[src/rtl/reflet_bus_arbiter_if.sv]
// rtl/reflet_bus_arbiter_if.sv - two-requester bus arbiter handshake and shared system bus signals
interface reflet_bus_arbiter_if #(
    parameter int wordsize = 16
);
    logic                m0_req;
    logic                m0_we;
    logic [wordsize-1:0] m0_addr;
    logic [wordsize-1:0] m0_wdata;
    logic                m0_ack;
    logic [wordsize-1:0] m0_rdata;

    logic                m1_req;
    logic                m1_we;
    logic [wordsize-1:0] m1_addr;
    logic [wordsize-1:0] m1_wdata;
    logic                m1_ack;
    logic [wordsize-1:0] m1_rdata;

    logic [wordsize-1:0] addr;
    logic [wordsize-1:0] data_out;
    logic                write_en;
    logic [wordsize-1:0] data_in;
    logic                busy;

    modport slave (
        input  m0_req, m0_we, m0_addr, m0_wdata,
        input  m1_req, m1_we, m1_addr, m1_wdata,
        input  data_in,
        output m0_ack, m0_rdata, m1_ack, m1_rdata,
        output addr, data_out, write_en, busy
    );

    modport master (
        output m0_req, m0_we, m0_addr, m0_wdata,
        output m1_req, m1_we, m1_addr, m1_wdata,
        output data_in,
        input  m0_ack, m0_rdata, m1_ack, m1_rdata,
        input  addr, data_out, write_en, busy
    );
endinterface

[src/rtl/reflet_bus_arbiter.sv]
// rtl/reflet_bus_arbiter.sv - two-master bus arbiter, IDLE/ACCESS/ACK FSM; REFLET_ARB_ROUND_ROBIN_EN enables round-robin ties
module reflet_bus_arbiter #(
    parameter int wordsize = 16,
    parameter int latency  = 2
) (
    input logic                   clk,
    input logic                   reset,
    reflet_bus_arbiter_if.slave   bus
);
    typedef enum logic [1:0] {IDLE, ACCESS, ACK} state_t;

    state_t     state;
    logic [7:0] count;
    logic       winner;
    logic       pick_m1;

`ifdef REFLET_ARB_ROUND_ROBIN_EN
    logic last_grant;

    // On a tie, favour whichever master was not granted last.
    always_comb begin
        pick_m1 = 1'b0;
        if (bus.m0_req && bus.m1_req)
            pick_m1 = ~last_grant;
        else
            pick_m1 = bus.m1_req;
    end
`else
    always_comb begin
        pick_m1 = 1'b0;
        if (!bus.m0_req)
            pick_m1 = bus.m1_req;
    end
`endif

    always_ff @(posedge clk or negedge reset) begin
        if (!reset) begin
            state        <= IDLE;
            count        <= 8'd0;
            winner       <= 1'b0;
            bus.m0_ack   <= 1'b0;
            bus.m1_ack   <= 1'b0;
            bus.m0_rdata <= '0;
            bus.m1_rdata <= '0;
            bus.addr     <= '0;
            bus.data_out <= '0;
            bus.write_en <= 1'b0;
            bus.busy     <= 1'b0;
`ifdef REFLET_ARB_ROUND_ROBIN_EN
            last_grant   <= 1'b1;
`endif
        end else begin
            bus.m0_ack <= 1'b0;
            bus.m1_ack <= 1'b0;
            case (state)
                IDLE: begin
                    if (bus.m0_req || bus.m1_req) begin
                        winner       <= pick_m1;
                        bus.addr     <= pick_m1 ? bus.m1_addr  : bus.m0_addr;
                        bus.data_out <= pick_m1 ? bus.m1_wdata : bus.m0_wdata;
                        bus.write_en <= pick_m1 ? bus.m1_we    : bus.m0_we;
                        count        <= 8'(latency - 1);
                        state        <= ACCESS;
                        bus.busy     <= 1'b1;
`ifdef REFLET_ARB_ROUND_ROBIN_EN
                        last_grant   <= pick_m1;
`endif
                    end
                end
                ACCESS: begin
                    // The bus registers double as the transaction latches, so
                    // they hold steady until the last access cycle ends.
                    if (count == 8'd0) begin
                        if (winner) begin
                            bus.m1_rdata <= bus.data_in;
                            bus.m1_ack   <= 1'b1;
                        end else begin
                            bus.m0_rdata <= bus.data_in;
                            bus.m0_ack   <= 1'b1;
                        end
                        bus.addr     <= '0;
                        bus.data_out <= '0;
                        bus.write_en <= 1'b0;
                        state        <= ACK;
                    end else begin
                        count <= count - 8'd1;
                    end
                end
                ACK: begin
                    state    <= IDLE;
                    bus.busy <= 1'b0;
                end
                default: begin
                    state    <= IDLE;
                    bus.busy <= 1'b0;
                end
            endcase
        end
    end
endmodule
[src/flat_wrapper.sv]
// flat-port wrapper written by rule: the top's interface ports become plain ports
module reflet_bus_arbiter_flat 
#(
    parameter int wordsize = 16,
    parameter int latency  = 2
)
  (clk, reset, bus_m0_req, bus_m0_we, bus_m0_addr, bus_m0_wdata, bus_m1_req, bus_m1_we, bus_m1_addr, bus_m1_wdata, bus_data_in, bus_m0_ack, bus_m0_rdata, bus_m1_ack, bus_m1_rdata, bus_addr, bus_data_out, bus_write_en, bus_busy);
  reflet_bus_arbiter_if #(.wordsize(wordsize)) bus_i ();
  input logic clk;
  input logic reset;
  input wire logic [$bits(bus_i.m0_req)-1:0] bus_m0_req;
  input wire logic [$bits(bus_i.m0_we)-1:0] bus_m0_we;
  input wire logic [$bits(bus_i.m0_addr)-1:0] bus_m0_addr;
  input wire logic [$bits(bus_i.m0_wdata)-1:0] bus_m0_wdata;
  input wire logic [$bits(bus_i.m1_req)-1:0] bus_m1_req;
  input wire logic [$bits(bus_i.m1_we)-1:0] bus_m1_we;
  input wire logic [$bits(bus_i.m1_addr)-1:0] bus_m1_addr;
  input wire logic [$bits(bus_i.m1_wdata)-1:0] bus_m1_wdata;
  input wire logic [$bits(bus_i.data_in)-1:0] bus_data_in;
  output wire logic [$bits(bus_i.m0_ack)-1:0] bus_m0_ack;
  output wire logic [$bits(bus_i.m0_rdata)-1:0] bus_m0_rdata;
  output wire logic [$bits(bus_i.m1_ack)-1:0] bus_m1_ack;
  output wire logic [$bits(bus_i.m1_rdata)-1:0] bus_m1_rdata;
  output wire logic [$bits(bus_i.addr)-1:0] bus_addr;
  output wire logic [$bits(bus_i.data_out)-1:0] bus_data_out;
  output wire logic [$bits(bus_i.write_en)-1:0] bus_write_en;
  output wire logic [$bits(bus_i.busy)-1:0] bus_busy;
  assign bus_i.m0_req = bus_m0_req;
  assign bus_i.m0_we = bus_m0_we;
  assign bus_i.m0_addr = bus_m0_addr;
  assign bus_i.m0_wdata = bus_m0_wdata;
  assign bus_i.m1_req = bus_m1_req;
  assign bus_i.m1_we = bus_m1_we;
  assign bus_i.m1_addr = bus_m1_addr;
  assign bus_i.m1_wdata = bus_m1_wdata;
  assign bus_i.data_in = bus_data_in;
  assign bus_m0_ack = bus_i.m0_ack;
  assign bus_m0_rdata = bus_i.m0_rdata;
  assign bus_m1_ack = bus_i.m1_ack;
  assign bus_m1_rdata = bus_i.m1_rdata;
  assign bus_addr = bus_i.addr;
  assign bus_data_out = bus_i.data_out;
  assign bus_write_en = bus_i.write_en;
  assign bus_busy = bus_i.busy;
  reflet_bus_arbiter #(.wordsize(wordsize), .latency(latency)) u_core (.clk(clk), .reset(reset), .bus(bus_i));
endmodule
[config.mk]
export PLATFORM = asap7
export DESIGN_NAME = reflet_bus_arbiter_flat
export DESIGN_NICKNAME = d
export VERILOG_FILES = /design/src/rtl/reflet_bus_arbiter_if.sv /design/src/rtl/reflet_bus_arbiter.sv /design/src/flat_wrapper.sv
export SDC_FILE = /design/constraint.sdc
export NUM_CORES = 1
export LEC_CHECK = 0
export ABC_AREA = 1
export BUFFER_PORTS_ARGS = -buffer_cell BUFx2_ASAP7_75t_R
export CORE_UTILIZATION = 50
export CORNER = BC
export DETAILED_ROUTE_END_ITERATION = 6
export PLACE_DENSITY = 0.75
export SYNTH_ARGS = -nofsm -noshare
export SYNTH_HDL_FRONTEND = slang
export SYNTH_SLANG_ARGS = --single-unit
export TNS_END_PERCENT = 30
[constraint.sdc]
# times in ps, capacitances in fF
create_clock -name clk -period 300 [get_ports clk]
set_clock_uncertainty 15 [all_clocks]
set_input_delay 0 -clock clk [delete_from_list [all_inputs] [get_ports clk]]
set_output_delay 0 -clock clk [all_outputs]
set_load 3 [all_outputs]
==> flow_summary_export.csv, run 1 <==
group,metric,value,unit
timing,drv_slew,0,
layout,synthToLayoutAreaGrowth,54.1,%
worst_setup_path,worstPathCellList,"AND2x2 -> BUFx3 -> AOI21x1 -> BUFx2 -> AOI21x1 -> BUFx2 -> NOR2x1 -> BUFx2",
cts,cts_inserted_buffers,9,
synthesis,synth-xor-area-share,0,%
worst_setup_path,critical_path_class,"reg -> reg",
power,cellPowerDensity,28900,mW/mm²
synthesis,synth_area,73.2,µm²
worst_setup_path,critPathMaxFanout,32,
worst_setup_path,crit_slowest_cell,"DFFASRHQNx1",
drt,vias,6779,
power,leakagePower,0.0549,µW
drt,wire_per_inst,1.63,µm
run_status,status,"completed",
floorplan,start_util,51.2,%
synthesis,syn_avg_cell_area,0.133,µm²
worst_setup_path,cpPeakStageDelay,51,ps
worst_setup_path,crit_required,319,ps
layout,nets,1160,
placement,dp.cells,845,
layout,layoutNonFillerInstCount,1167,
floorplan,die_w,14.1,µm
worst_setup_path,crit_arrival,293,ps
cts,root_buffer,"BUFx4",
cts,clk_pin_slew,18,ps
worst_setup_path,cp_common_cell,"BUFx2",
hold_path,hold_path_class,"in -> reg",
worst_setup_path,worstSetupEndpointType,"flip-flop",
grt,grt_max_degree,43,
synthesis,ys.warnings.count,1,
floorplan,coreArea,143,µm²
cts,htreeDepth,3,
drt,vias_per_cell,5.81,
layout,drive_above_1_share,46.2,%
synthesis,syn_inst,551,
worst_setup_path,cp_top_family,"buffers and inverters",
timing,tightest_slew,155,ps
layout,final_common_cell,"BUFx2",
worst_setup_path,ff2ff_setup_slack,26,ps
timing,finalSetupTns,0,ps
cts,cts_tree,"built",
worst_setup_path,path_buf_inv,4,
synthesis,synthAdderAreaFrac,0,%
grt,overflow,0,
floorplan,ios,154,
floorplan,dieArea,199,µm²
drt,antenna_left,0,
floorplan,die-height,14.1,µm
synthesis,ys_ff_latch,79,
timing,period_share,91.4,%
timing,hold_viol,0,
timing,period_needed,274,ps
worst_setup_path,cp-start-kind,"flip-flop",
layout,final_cell_mix,"BUFx2 (461), NOR2x1 (104), AOI21x1 (102), INVx1 (84), NAND2x1 (82)",
synthesis,synth_cell_types,19,
grt,grt_pass1_vias,6147,
cts,clockBufferDepth,2,
cts,clk_latency,48,ps
drt,drtIter0Drc,128,
drt,drt-total-wl,1900,µm
layout,diodes,0,
synthesis,yosys.area_share.simple,31.4,%
placement,hpwl,1120,µm
placement,gp_congestion,0.576,
floorplan,num_rows,44,
synthesis,yosysSeqAreaShare,40.9,%
timing,fmax,3650,MHz
synthesis,synth_comb_area_leader,"simple AND/OR/NAND/NOR gates",
run,cap_viol_max_count,0,
drt,dr.pass1.iters,4,
grt,track_usage,10.6,%
cts,cts_sinks,79,
placement,io_buffer_count,153,
drt,remaining_drc_errors,0,
grt,grt_first_pass_wirelength,2740,µm
timing,relSlewSlack,51.6,%
timing,finalSetupViolations,0,
layout,n_fill_cell,623,
power,vdd_drop_max,7.87,mV
synthesis,synth_compound_area_share,18.6,%
timing,rsz0062_at_grt,"no",
==> area by class of cell <==
cell class | instances | area (µm²) | area share, %
Multi-Input combinational cell | 349 | 36.7 | 32.5
Timing Repair Buffer | 469 | 34.5 | 30.6
Sequential cell | 79 | 29.9 | 26.6
Tap cell | 88 | 2.57 | 2.28
Clock inverter | 2 | 0.146 | 0.129
Clock buffer | 14 | 1.65 | 1.46
Tie cell | 79 | 3.46 | 3.06
Inverter | 87 | 3.85 | 3.41
==> cell families (layout without fill, tap and decap cells) <==
group | Yosys count | after routing
compound gates | 118 | 118
simple gates | 231 | 231
buf+inv | 122 | 572
other cells | 1 | 79
flops | 79 | 79
==> Yosys cell counts <==
cell type / instances / area [µm²]
AND3x1: 1 / 0.0875
INVx2: 3 / 0.175
NAND3x1: 2 / 0.321
OAI21x1: 12 / 1.40
BUFx3: 10 / 0.875
INVx1: 84 / 3.67
NAND2x2: 1 / 0.146
TIEHIx1: 1 / 0.0437
NAND2x1: 82 / 7.17
DFFASRHQNx1: 79 / 29.9
AOI21x1: 102 / 11.9
NOR3x1: 32 / 5.13
NOR2x1: 104 / 9.10
NOR2x2: 1 / 0.146
OR2x2: 1 / 0.0875
AND2x2: 6 / 0.525
NAND3x2: 1 / 0.292
BUFx2: 25 / 1.82
AO21x1: 4 / 0.350
==> worst min-delay path, delay by kind of cell <==
family                 cells  cell delay (ps)
buffers and inverters      4               49
and+or+nand+nor            2               16
AOI/OAI and AO/OA          2               12
==> through the flow <==
step / power, µW / utilization (%) / area (µm²) / hold slack [ps] / worst slack [ps]
detailed placement: 2490 / 62.0 / 88.7 / 7.11 / 68.4
global route: 3370 / 78.8 / 113 / 1.08 / 18.2
global placement: 2470 / 62.0 / 88.7 / 6.89 / 71.7
finish: 3250 / 78.8 / 113 / 1.29 / 25.8
CTS: 2980 / 72.1 / 103 / -34.0 / 38.9
floorplan: 2150 / - / 76.6 / -31.9 / 87.0
==> final timing paths <==
path,from,end,depth (start not counted)
setup / recovery,u_core.state[1],u_core.bus.addr[10],8
hold / removal,bus_m1_addr[12],u_core.bus.addr[12],8
setup reg to reg,u_core.state[1],u_core.bus.addr[10],8
hold reg to reg,u_core.count[7],u_core.count[7],1
max in group asynchronous,reset,u_core.bus.m1_rdata[10],6
min in group asynchronous,reset,u_core.count[4],7
==> power breakdown <==
part / switching, µW / total, µW / internal, µW
combinational: 1280 / 2210 / 929
sequential: 73.6 / 776 / 703
clock: 135 / 271 / 136
total: 1490 / 3250 / 1770
==> registers in the layout, summed over array words and instances (netlist names) <==
signal / flops
u_core.bus.addr: 16
u_core.bus.data_out: 16
u_core.bus.m0_rdata: 16
u_core.bus.m1_rdata: 16
u_core.count: 8
u_core.state: 2
u_core.bus.busy: 1
u_core.bus.m0_ack: 1
u_core.bus.m1_ack: 1
u_core.bus.write_en: 1
u_core.winner: 1
==> what timing repair did <==
item | 4_1_cts | 5_1_grt
hold buffers | 174 | 132
hold endpoints to repair | 112 | 29
setup buffers | 0 | 0
gates resized for setup | 0 | 0
==> metal layers <==
| metal | track usage, % | vias up | wire length (µm) |
|---|---|---|---|
| M7 | 0 | - | 0 |
| M6 | 0 | 0 | 0 |
| M5 | 4.82 | 2 | 104 |
| M4 | 2.51 | 120 | 161 |
| M3 | 23.0 | 419 | 1050 |
| M2 | 21.4 | 3585 | 583 |
| M1 | - | 2653 | - |
No activity file was read; power rests on OpenSTA's default activity.
==> run 2: changes to the inputs <==
--- a/config.mk
+++ b/config.mk
@@ -10,7 +10,7 @@
 export CORE_UTILIZATION = 50
 export CORNER = BC
 export DETAILED_ROUTE_END_ITERATION = 6
-export PLACE_DENSITY = 0.75
+export PLACE_DENSITY = 0.77
 export SYNTH_ARGS = -nofsm -noshare
 export SYNTH_HDL_FRONTEND = slang
 export SYNTH_SLANG_ARGS = --single-unit
==> run 2 against run 1 <==
Cell area is 1.3% higher. Via count grew 4.4%. Non-clock buffer count is 18 higher. Critical path depth up 1. Sequential cell count unchanged. Combinational power about the same. Global-route usage rose by 0.42 points. Critical path type unchanged.
==> flow_summary_export.csv, run 2 (synthesis results as in run 1) <==
group,metric,value,unit
run_status,status,"completed",
timing,period_needed,286,ps
cts,cts_sinks,79,
layout,diodes,0,
run,cap_viol_max_count,0,
drt,antenna_left,0,
drt,routedLengthm2,600,µm
floorplan,start_util,51.2,%
cts,cts_inserted_buffers,9,
power,leakagePower,0.0559,µW
timing,rsz0062_at_grt,"no",
grt,grt_first_pass_wirelength,2810,µm
floorplan,die_w,14.1,µm
worst_setup_path,critical_path_class,"reg -> reg",
placement,gp_congestion,0.582,
worst_setup_path,worstPathCellList,"INVx1 -> AND2x2 -> BUFx3 -> AOI21x1 -> BUFx2 -> AOI21x1 -> BUFx2 -> NOR2x1 -> BUFx2",
cts,clk_pin_slew,18,ps
cts,cts_tree,"built",
grt,grt_max_degree,45,
worst_setup_path,path_buf_inv,5,
layout,final_common_cell,"BUFx2",
cts,hold_buffers,175,
worst_setup_path,cp_top_family,"buffers and inverters",
power,cellPowerDensity,29000,mW/mm²
worst_setup_path,critPathLaunch,"u_core.state[0]",
layout,synthToLayoutAreaGrowth,56.0,%
floorplan,num_rows,44,
timing,tightest_slew,148,ps
grt,grt_pass1_vias,6074,
cts,cts_setup_buffers,0,
cts,ctsResizeCount,0,
worst_setup_path,worstSetupEndpointType,"flip-flop",
timing,fmax,3490,MHz
drt,dr.pass1.iters,4,
drt,drt-total-wl,2100,µm
drt,vias,7075,
floorplan,die-height,14.1,µm
drt,wire_per_inst,1.77,µm
timing,finalSetupTns,0,ps
power,power,3310,µW
timing,hold_viol,0,
timing,relSlewSlack,53.7,%
grt,track_usage,11.1,%
layout,design_area,114,µm²
worst_setup_path,r2r-start,"u_core.state[0]",
drt,vias_per_cell,5.97,
drt,routed-wl-m3,1160,µm
layout,final_cell_mix,"BUFx2 (479), NOR2x1 (104), AOI21x1 (102), INVx1 (84), NAND2x1 (82)",
timing,finalSetupViolations,0,
worst_setup_path,crit_required,320,ps
layout,finalCoreUtilization,79.8,%
worst_setup_path,crit_arrival,306,ps
floorplan,coreArea,143,µm²
layout,nets,1178,
placement,hpwl,1070,µm
cts,htreeDepth,3,
worst_setup_path,cp-start-kind,"flip-flop",
worst_setup_path,cp_common_cell,"BUFx2",
worst_setup_path,critPathMaxFanout,33,
grt,overflow,0,
placement,io_buffer_count,153,
cts,root_buffer,"BUFx4",
cts,clockBufferDepth,2,
floorplan,ios,154,
timing,drv_slew,0,
hold_path,min_from,"bus_m0_wdata[3]",
worst_setup_path,cpPeakStageDelay,47,ps
worst_setup_path,crit_slowest_cell,"DFFASRHQNx1",
hold_path,hold_path_class,"in -> reg",
timing,period_share,95.4,%
power,vdd_drop_max,8.20,mV
drt,m4WireLength,212,µm
cts,clk_latency,48,ps
layout,drive_above_1_share,47.0,%
placement,place_area,88.6,µm²
drt,remaining_drc_errors,0,
timing,hold_ws,1.10,ps
drt,drtIter0Drc,164,
floorplan,dieArea,199,µm²
## run 2: changes by cell type in the layout (fill, tap and decap cells not counted)
| cell | before | now |
|---|---|---|
| INVx3 | 2 | 1 |
| BUFx6f | 3 | 1 |
| BUFx3 | 7 | 9 |
| BUFx8 | 2 | 1 |
| BUFx12 | 1 | 3 |
| BUFx2 | 461 | 479 |
## run 2: tightest hold or removal path, cell delays in order
cell and delay [ps]:
BUFx2 11, NAND2x1 9, AOI21x1 7, BUFx2 13
AOI21x1 5, BUFx2 12, NOR2x1 7, BUFx2 13
## run 2: per-layer routing
metal | GRT usage [%] | part of all wire (%)
M7 | 0 | 0
M6 | 0 | 0
M5 | 5.11 | 6.4
M4 | 3.12 | 10
M3 | 23.8 | 55
M2 | 21.9 | 29
## run 2: stage by stage
step	std cells	worst slack, ps
after global placement	845	61.3
after global routing	1185	11.5
final	1185	13.8
after floorplan	629	87.0
after detailed placement	845	55.7
after CTS	1036	29.8
## run 2: power breakdown
part           total [µW]  internal, µW  switching (µW)
combinational        2230           930            1300
sequential            781           702            78.4
clock                 301           164             138
total                3310          1800            1520
## run 2: cell type report
class,count,area [µm²]
Multi-Input combinational cell,349,36.7
Timing Repair Buffer,487,35.7
Sequential cell,79,29.9
Fill cell,556,28.9
Inverter,87,3.85
Tie cell,79,3.46
Tap cell,88,2.57
Clock buffer,15,1.94
Clock inverter,1,0.0729
## run 2: final timing paths
| path | endpoint | slack (ps) | depth (start not counted) |
|---|---|---|---|
| worst max-delay path | u_core.bus.addr[6] | 14 | 9 |
| worst min-delay path | u_core.bus.data_out[3] | 1 | 8 |
| worst max register to register | u_core.bus.addr[6] | 14 | 9 |
| worst min register to register | u_core.count[7] | 29 | 1 |
| max in group asynchronous | u_core.bus.addr[10] | 208 | 7 |
| min in group asynchronous | u_core.bus.busy | 11 | 7 |
==> run 3: changes to the inputs <==
--- a/config.mk
+++ b/config.mk
@@ -7,6 +7,7 @@
 export LEC_CHECK = 0
 export ABC_AREA = 1
 export BUFFER_PORTS_ARGS = -buffer_cell BUFx2_ASAP7_75t_R
+export CORE_MARGIN = 2.5
 export CORE_UTILIZATION = 50
 export CORNER = BC
 export DETAILED_ROUTE_END_ITERATION = 6
==> run 3 against run 2 <==
Worst setup slack gained 13 ps. Final cell count shrank 1.4%. Non-clock buffer count is 15 lower. Fmax grew 4.9%. Register-to-register slack better by 13 ps. Clock power down 14%. Highest routed layer unchanged.
==> flow_summary_export.csv, run 3 (synthesis results as in run 1) <==
group,metric,value,unit
cts,cts_sinks,79,
drt,remaining_drc_errors,0,
layout,nets,1163,
timing,rsz0062_at_grt,"no",
power,power_frac_comb,68.1,%
floorplan,die-height,17.1,µm
drt,antenna_left,0,
floorplan,die_w,17.1,µm
layout,final_cell_mix,"BUFx2 (462), NOR2x1 (104), AOI21x1 (102), INVx1 (84), NAND2x1 (82)",
grt,grt_first_pass_wirelength,3000,µm
run,cap_viol_max_count,0,
timing,tightest_slew,162,ps
power,p_clk_share,8.0,%
worst_setup_path,worstPathCellList,"INVx1 -> AND2x2 -> NAND3x2 -> BUFx3 -> AOI21x1 -> BUFx2 -> NOR2x1 -> BUFx2",
placement,hpwl,1310,µm
power,cellPowerDensity,28800,mW/mm²
cts,clk_latency,47,ps
worst_setup_path,path_buf_inv,4,
cts,cts_tree,"built",
cts,hold_buffers,178,
drt,vias_per_cell,5.86,
layout,drive_above_1_share,46.3,%
cts,root_buffer,"BUFx4",
drt,drtIter0Drc,101,
drt,drt-total-wl,2160,µm
worst_setup_path,cp_top_family,"buffers and inverters",
timing,finalSetupViolations,0,
power,leakagePower,0.0554,µW
layout,synthToLayoutAreaGrowth,54.4,%
power,vdd_drop_max,7.46,mV
cts,cts_setup_buffers,0,
cts,clk_pin_slew,18,ps
worst_setup_path,crit_required,319,ps
timing,period_share,91.0,%
worst_setup_path,cp-start-kind,"flip-flop",
grt,track_usage,8.11,%
timing,fmax,3660,MHz
floorplan,dieArea,292,µm²
grt,overflow,0,
cts,cts_inserted_buffers,9,
worst_setup_path,critPathMaxFanout,34,
cts,clockBufferDepth,2,
drt,dr.pass1.iters,4,
layout,seqCellArea,29.9,µm²
hold_path,hold_path_class,"in -> reg",
worst_setup_path,crit_arrival,292,ps
drt,vias,6846,
worst_setup_path,crit_slowest_cell,"DFFASRHQNx1",
placement,io_buffer_count,153,
drt,wire_per_inst,1.84,µm
floorplan,ios,154,
cts,htreeDepth,3,
placement,gp_congestion,0.555,
timing,finalSetupTns,0,ps
timing,hold_viol,0,
worst_setup_path,worstSetupEndpointType,"flip-flop",
grt,grt_max_degree,80,
floorplan,num_rows,44,
floorplan,start_util,51.2,%
power,switchingPower,1500,µW
layout,diodes,0,
worst_setup_path,cp_common_cell,"BUFx2",
worst_setup_path,cpPeakStageDelay,46,ps
power,power,3250,µW
timing,drv_slew,0,
grt,grt_pass1_vias,6030,
timing,period_needed,273,ps
floorplan,coreArea,143,µm²
layout,n_fill_cell,600,
power,switching_share,46.3,%
layout,final_common_cell,"BUFx2",
power,seqPwrFrac,23.9,%
timing,relSlewSlack,49.2,%
power,intPower,1750,µW
layout,multi_input_area,36.7,µm²
run_status,status,"completed",
worst_setup_path,critical_path_class,"reg -> reg",
-- run 3: final timing paths --
path / startpoint / endpoint / slack [ps] / cells past startpoint
min: bus_m0_addr[8] / u_core.bus.addr[8] / 2 / 8
max: u_core.state[0] / u_core.bus.addr[6] / 27 / 8
min in group asynchronous: reset / u_core.bus.m0_ack / 7 / 7
max in group asynchronous: reset / u_core.bus.addr[0] / 208 / 7
min reg2reg: u_core.count[7] / u_core.count[7] / 28 / 1
max reg2reg: u_core.state[0] / u_core.bus.addr[6] / 27 / 8
-- run 3: metrics by stage --
step	setup slack (ps)	hold WS (ps)	area (µm²)	util [%]	std cells
finish	27.1	1.53	113	79.0	1169
global route	22.7	0.552	113	79.0	1169
CTS	39.2	-34.8	104	72.4	1039
detailed placement	67.8	7.09	88.8	62.1	846
global placement	72.1	6.78	88.8	62.1	846
floorplan	87.0	-31.9	76.6	-	629
-- run 3: cell type report --
type	count	area share [%]
Timing Repair Buffer	472	30.9
Tie cell	79	3.06
Clock buffer	13	1.30
Tap cell	88	2.27
Inverter	87	3.41
Clock inverter	2	0.155
Multi-Input combinational cell	349	32.4
Sequential cell	79	26.5
-- run 3: worst register-to-register path: stages (launching register included) --
cell and delay [ps]:
DFFASRHQNx1 46, INVx1 11, AND2x2 36, NAND3x2 31
BUFx3 46, AOI21x1 35, BUFx2 19, NOR2x1 8
BUFx2 14
-- run 3: per-layer routing --
metal	track usage (%)	wire length, µm	vias up
M1	-	-	2658
M2	15.9	652	3598
M3	16.9	1130	461
M4	2.22	209	129
M5	4.45	167	0
M6	0	0	0
M7	0	0	-
-- run 3: power groups by stage --
| stage | clock network, µW | registers, µW | logic [µW] |
|---|---|---|---|
| after global placement | 0 | 785 | 1700 |
| final | 260 | 777 | 2210 |
| after CTS | 260 | 775 | 1950 |
| after global routing | 272 | 784 | 2310 |
| after floorplan | 0 | 778 | 1370 |
| after detailed placement | 0 | 787 | 1720 |
